`config.mk`:
```
export PLATFORM = asap7
export DESIGN_NAME = div_seq
export DESIGN_NICKNAME = d
export VERILOG_FILES = /design/src/rtl/core_pkg.sv /design/src/rtl/div_seq.sv
export SDC_FILE = /design/constraint.sdc
export NUM_CORES = 1
export LEC_CHECK = 0
export ABC_AREA = 0
export BUFFER_PORTS_ARGS = -buffer_cell BUFx2_ASAP7_75t_R
export CORE_ASPECT_RATIO = 1.4
export CORE_UTILIZATION = 50
export CORNER = BC
export CTS_BUF_LIST = BUFx16f_ASAP7_75t_R
export CTS_CLUSTER_SIZE = 16
export DETAILED_ROUTE_END_ITERATION = 6
export PLACE_DENSITY = 0.74
export SETUP_SLACK_MARGIN = 20.0
export SYNTH_ARGS = -nofsm -noshare
export SYNTH_HDL_FRONTEND = slang
export SYNTH_SLANG_ARGS = --single-unit
```
`constraint.sdc`:
```
# times in ps, capacitances in fF
create_clock -name clk -period 290 [get_ports clk]
set_clock_uncertainty 20 [all_clocks]
set_input_delay 43.5 -clock clk [delete_from_list [all_inputs] [get_ports clk]]
set_output_delay 43.5 -clock clk [all_outputs]
set_load 3 [all_outputs]
```
`src/rtl/core_pkg.sv`:
```
// Shared core types: adder ops, divider ops and divider FSM states.
package core_pkg;

  localparam int XLEN      = 32;
  localparam int DIV_ITERS = XLEN;

  typedef enum logic [1:0] {
    ADDER_ADD,
    ADDER_SUB,
    ADDER_LTU
  } adderOp_t;

  typedef enum logic [1:0] {
    DIV_S,
    DIV_U,
    REM_S,
    REM_U
  } divOp_t;

  typedef enum logic [2:0] {
    IDLE,
    NEG_A,
    NEG_B,
    ITER,
    FIX,
    DONE
  } divState_t;

  function automatic logic div_signed(divOp_t op);
    return (op == DIV_S) || (op == REM_S);
  endfunction

  function automatic logic div_rem(divOp_t op);
    return (op == REM_S) || (op == REM_U);
  endfunction

endpackage

```
`src/rtl/div_seq.sv`:
```
// Iterative RV32M divider driving the core's shared adder.
// DIV_ZERO_FAST_EN: divide-by-zero skips straight to DONE.
module div_seq
  import core_pkg::*;
#(
  parameter int WIDTH = 32
) (
  input  logic             clk,
  input  logic             rst_n,
  input  logic             in_valid,
  output logic             in_ready,
  input  divOp_t           in_op,
  input  logic [WIDTH-1:0] in_a,
  input  logic [WIDTH-1:0] in_b,
  output logic             out_valid,
  input  logic             out_ready,
  output logic [WIDTH-1:0] out_data,
  output adderOp_t         add_op,
  output logic [WIDTH-1:0] add_a,
  output logic [WIDTH-1:0] add_b,
  input  logic [WIDTH-1:0] add_out,
  input  logic             add_cout
);

  localparam int CW = $clog2(WIDTH);

  divState_t        state_q, state_d;
  divOp_t           op_q, op_d;
  logic [WIDTH-1:0] q_q, q_d;
  logic [WIDTH-1:0] r_q, r_d;
  logic [WIDTH-1:0] b_q, b_d;
  logic [WIDTH-1:0] out_q, out_d;
  logic [CW-1:0]    cnt_q, cnt_d;
  logic             na_q, na_d;
  logic             nb_q, nb_d;

  logic [WIDTH:0]   trial;
  logic             qbit;
  logic [WIDTH-1:0] res;
  logic             neg;

  assign in_ready  = (state_q == IDLE);
  assign out_valid = (state_q == DONE);
  assign out_data  = out_q;

  always_comb begin
    state_d = state_q;
    op_d    = op_q;
    q_d     = q_q;
    r_d     = r_q;
    b_d     = b_q;
    out_d   = out_q;
    cnt_d   = cnt_q;
    na_d    = na_q;
    nb_d    = nb_q;
    add_op  = ADDER_ADD;
    add_a   = '0;
    add_b   = '0;
    trial   = {r_q, q_q[WIDTH-1]};
    qbit    = 1'b0;
    res     = div_rem(op_q) ? r_q : q_q;
    neg     = 1'b0;
    unique case (state_q)
      IDLE: begin
        if (in_valid) begin
          op_d    = in_op;
          q_d     = in_a;
          b_d     = in_b;
          r_d     = '0;
          na_d    = div_signed(in_op) & in_a[WIDTH-1];
          nb_d    = div_signed(in_op) & in_b[WIDTH-1];
          state_d = NEG_A;
`ifdef DIV_ZERO_FAST_EN
          if (in_b == '0) begin
            out_d   = div_rem(in_op) ? in_a : '1;
            state_d = DONE;
          end
`endif
        end
      end
      NEG_A: begin
        if (na_q) begin
          add_op = ADDER_SUB;
          add_b  = q_q;
          q_d    = add_out;
        end
        state_d = NEG_B;
      end
      NEG_B: begin
        if (nb_q) begin
          add_op = ADDER_SUB;
          add_b  = b_q;
          b_d    = add_out;
        end
        cnt_d   = CW'(DIV_ITERS - 1);
        state_d = ITER;
      end
      ITER: begin
        add_op = ADDER_SUB;
        add_a  = trial[WIDTH-1:0];
        add_b  = b_q;
        // Top bit set means r' already exceeds any WIDTH-bit divisor.
        if (trial[WIDTH] || !add_cout) begin
          r_d  = add_out;
          qbit = 1'b1;
        end else begin
          r_d  = trial[WIDTH-1:0];
          qbit = 1'b0;
        end
        q_d = {q_q[WIDTH-2:0], qbit};
        if (cnt_q == '0) begin
          state_d = FIX;
        end else begin
          cnt_d = cnt_q - 1'b1;
        end
      end
      FIX: begin
        neg = div_rem(op_q) ? na_q
                            : ((na_q ^ nb_q) & (b_q != '0));
        if (neg) begin
          add_op = ADDER_SUB;
          add_b  = res;
          out_d  = add_out;
        end else begin
          out_d  = res;
        end
        state_d = DONE;
      end
      DONE: begin
        if (out_ready) begin
          state_d = IDLE;
        end
      end
      default: state_d = IDLE;
    endcase
  end

  always_ff @(posedge clk) begin
    if (!rst_n) begin
      state_q <= IDLE;
      op_q    <= DIV_S;
      q_q     <= '0;
      r_q     <= '0;
      b_q     <= '0;
      out_q   <= '0;
      cnt_q   <= '0;
      na_q    <= 1'b0;
      nb_q    <= 1'b0;
    end else begin
      state_q <= state_d;
      op_q    <= op_d;
      q_q     <= q_d;
      r_q     <= r_d;
      b_q     <= b_d;
      out_q   <= out_d;
      cnt_q   <= cnt_d;
      na_q    <= na_d;
      nb_q    <= nb_d;
    end
  end

endmodule
```
==> out/summary.txt <==
Run status - finished, violations left
Violated checks - setup timing
Top delay family on crit path - simple AND/OR/NAND/NOR gates
Crit path DAT - 267 ps
DIE WIDTH - 15.79 um
Design area - 168.2 sq um
RR Startpoint - state_q[1]
I/O pin count - 203
First-pass GRT wire length - 5928 um
Most frequent cell after synthesis - DFFHQNx1
Critical-path cell list - AND4x1, AND5x2, AND4x2, NOR2x2, BUFx6f, AO222x2, BUFx6f
Initial Util - 0.5060
Critical path buffers and inverters - 2
Chip Height - 21.30 um
Hold worst-path end - na_q
Worst path slowest cell - DFFHQNx1
TritonCTS clock tree - done
Ys async rst share - 0
Cells on worst reg2reg path - 10
FP Rows - 71
Synth cell types - 30
Type of the worst min-delay path - input pin to flip-flop
Hold path depth - 4
Multi-input gate area - 82.33 sq um
Vias - 11900
Area Growth Syn to Fin - 26.38%
Routed wire length - 3990 um
DRC errors left - 0
Post-route ant nets - 0
Worst Path Required - 227 ps
Max_cap viols - 0
Initial DRC count - 304
Most used DFF post-synth - DFFHQNx1
Worst-path clk slew - 10 ps
M2 WL - 1277 um
Antenna diode count - 0
Clock latency on the worst-skew pair - 48 ps
CTS buffer count - 17
Final setup fails - 33
Post-DR wirelength/cell - 2.692 um
Fin util - 0.6395
Flops & latches, synth - 139
Synth Cell Area - 133.1 sq um
Average size of a mapped cell - 0.1179 sq um
Reg area - 40.55 sq um
Minimum clock period - 330.5 ps
GRT Util Overall - 0.1420
Critical path fanouts, max - 7
Pin count of the biggest net entering global routing - 42
Final slew viol count - 0
Hold wc startpoint - in_op[0]
RSZ-0062 raised after global routing - yes
Final HPWL DP - 2633 um
Setup WS pre-CTS - 9.076 ps
Vias in the first global route - 10890
Mapped Nets - 1232
Cell Area, Placed - 149.9 sq um
GPL Wtd Cong - 0.5863
Crit. End Element - output pin
Commonest cells in the netlist - DFFHQNx1 (139), NAND2x1 (137), OA211x2 (133)
DRT Pass-1 Iters - 4
Actual slew at the worst max-slew pin - 123.7 ps
Final #Nets - 1431
Crit Path Category - flip-flop to output pin
Max VDD drop - 0.007948 V
Synth top area share - 0.3046
Leakage - 126.3 nW
M4 routed WL - 497 um
Main area contributors after synthesis - DFFHQNx1 (30%), OA211x2 (12%), NAND2x1 (9.0%)
Sequential fraction of the synthesis area - 0.3046
Fin worst setup slack - -40.49 ps
Die area - 336.3 sq um
Peak Freq - 3.026 GHz
Max stage delay on crit path - 39 ps
Clock Sinks - 139
Worst Setup Start Kind - flip-flop
Area leader, netlist - DFFHQNx1
R2R setup slack - 17 ps
Critical path's most frequent cell - BUFx6f
Ratio of final minimum period to clock period - 1.140
Routed M3 length - 2056 um
Max H-tree Level - 4
Fin. Hold Viols - 0
Mapped Cells - 1129
Relative slew margins - 0.6134
PD cells - 24360 mW/mm^2
Max Buffers Root-to-Sink - 2
Number of synthesis warnings - 1
Fill cells - 1421
GR Overflow Total - 0
Vias per cell - 8.032
Port Buf Inserts - 201
Reg2reg end - q_q[17]
Share of cells above drive strength 1 - 0.5701
Root Driver - BUFx16f
Core ar. - 262.9 sq um
==> area by class of cell <==
cell class | instances | area share
Tie cell | 1 | 0.0002601
Inverter | 106 | 0.02809
Clock inverter | 11 | 0.004422
Clock buffer | 20 | 0.03815
Tap cell | 142 | 0.02463
Sequential cell | 139 | 0.2411
Timing Repair Buffer | 283 | 0.1737
Multi-Input combinational cell | 780 | 0.4896
==> worst reg2reg max path, delay by kind of cell (launching register included) <==
family / cells / stage delay (ps)
and+or+nand+nor: 1 / 59
AOI/OAI and AO/OA: 3 / 52
buffers and inverters: 6 / 88
DFF: 1 / 41
==> worst max-delay path by stage <==
stage                       start         to  slack [ps]  cells past startpoint
after global placement    b_q[24]  add_b[14]           8                      7
after global routing      b_q[18]  add_b[24]         -48                      7
final                     b_q[18]  add_b[23]         -40                      7
after floorplan           op_q[1]  add_b[30]          20                      6
after CTS                 op_q[1]  add_b[10]         -42                      7
after detailed placement  op_q[1]  add_b[24]           9                      7
==> state kept, by name (all words and copies together) (netlist names) <==
register,cells
cnt_q,5
b_q,32
out_data,32
op_q,1
q_q,32
na_q,1
r_q,32
state_q,3
nb_q,1
==> layer usage <==
metal	global-route usage	vias to the layer above	part of all wire
M4	0.03926	162	0.12
M1	-	4335	-
M2	0.3021	6486	0.32
M5	0.04025	0	0.040
M3	0.3055	921	0.52
M7	0	-	0
M6	0	0	0
==> cells by family after synthesis <==
| kind of cell | count (synthesis) | synth area share |
|---|---|---|
| other | 1 | 0.0003287 |
| XOR/XNOR | 3 | 0.003616 |
| AND/OR/NAND/NOR | 374 | 0.2486 |
| flip-flops | 139 | 0.3046 |
| AO/OA/AOI/OAI | 403 | 0.3493 |
| buffers and inverters | 209 | 0.09347 |
==> cell usage in the layout, fill, tap and decap left out, types with 32 or more instances in the layout <==
master	Yosys	final
AND2x2	101	100
BUFx2	87	143
AOI21x1	32	32
OR2x2	35	35
OA211x2	133	133
OA21x2	104	104
BUFx3	15	50
OR3x1	40	39
BUFx6f	0	80
AO21x1	64	64
NAND2x1	137	135
NOR2x2	1	32
AO222x2	32	32
INVx1	105	104
OAI22x1	32	32
DFFHQNx1	139	138
==> per-stage QoR <==
stage | hold WS [ps] | setup TNS, ps | power [mW] | std cells
after floorplan | 32.01 | 0 | 2.688 | 1129
after global placement | 35.96 | 0 | 2.986 | 1424
after detailed placement | 36.25 | 0 | 2.996 | 1424
after CTS | 0.2437 | -1319 | 4.067 | 1480
after global routing | 5.627 | -1515 | 4.195 | 1482
final | 8.539 | -1236 | 4.096 | 1482
==> what timing repair did <==
action | 4_1_cts | 5_1_grt
gates resized for setup | 175 | 8
setup endpoints to repair | 64 | 77
setup buffers | 13 | 2
endpoints found under the hold margin | 2 | 0
pin swaps | 10 | 5
hold buffers | 3 | 0
gates cloned | 9 | 0
==> power by group <==
part           internal (mW)  switching, mW  leakage, nW
sequential              1.04          0.160         22.7
clock                  0.642          0.354         7.00
combinational          0.946          0.955         96.6
total                   2.63           1.47          126
No activity file was read; power rests on OpenSTA's default activity.
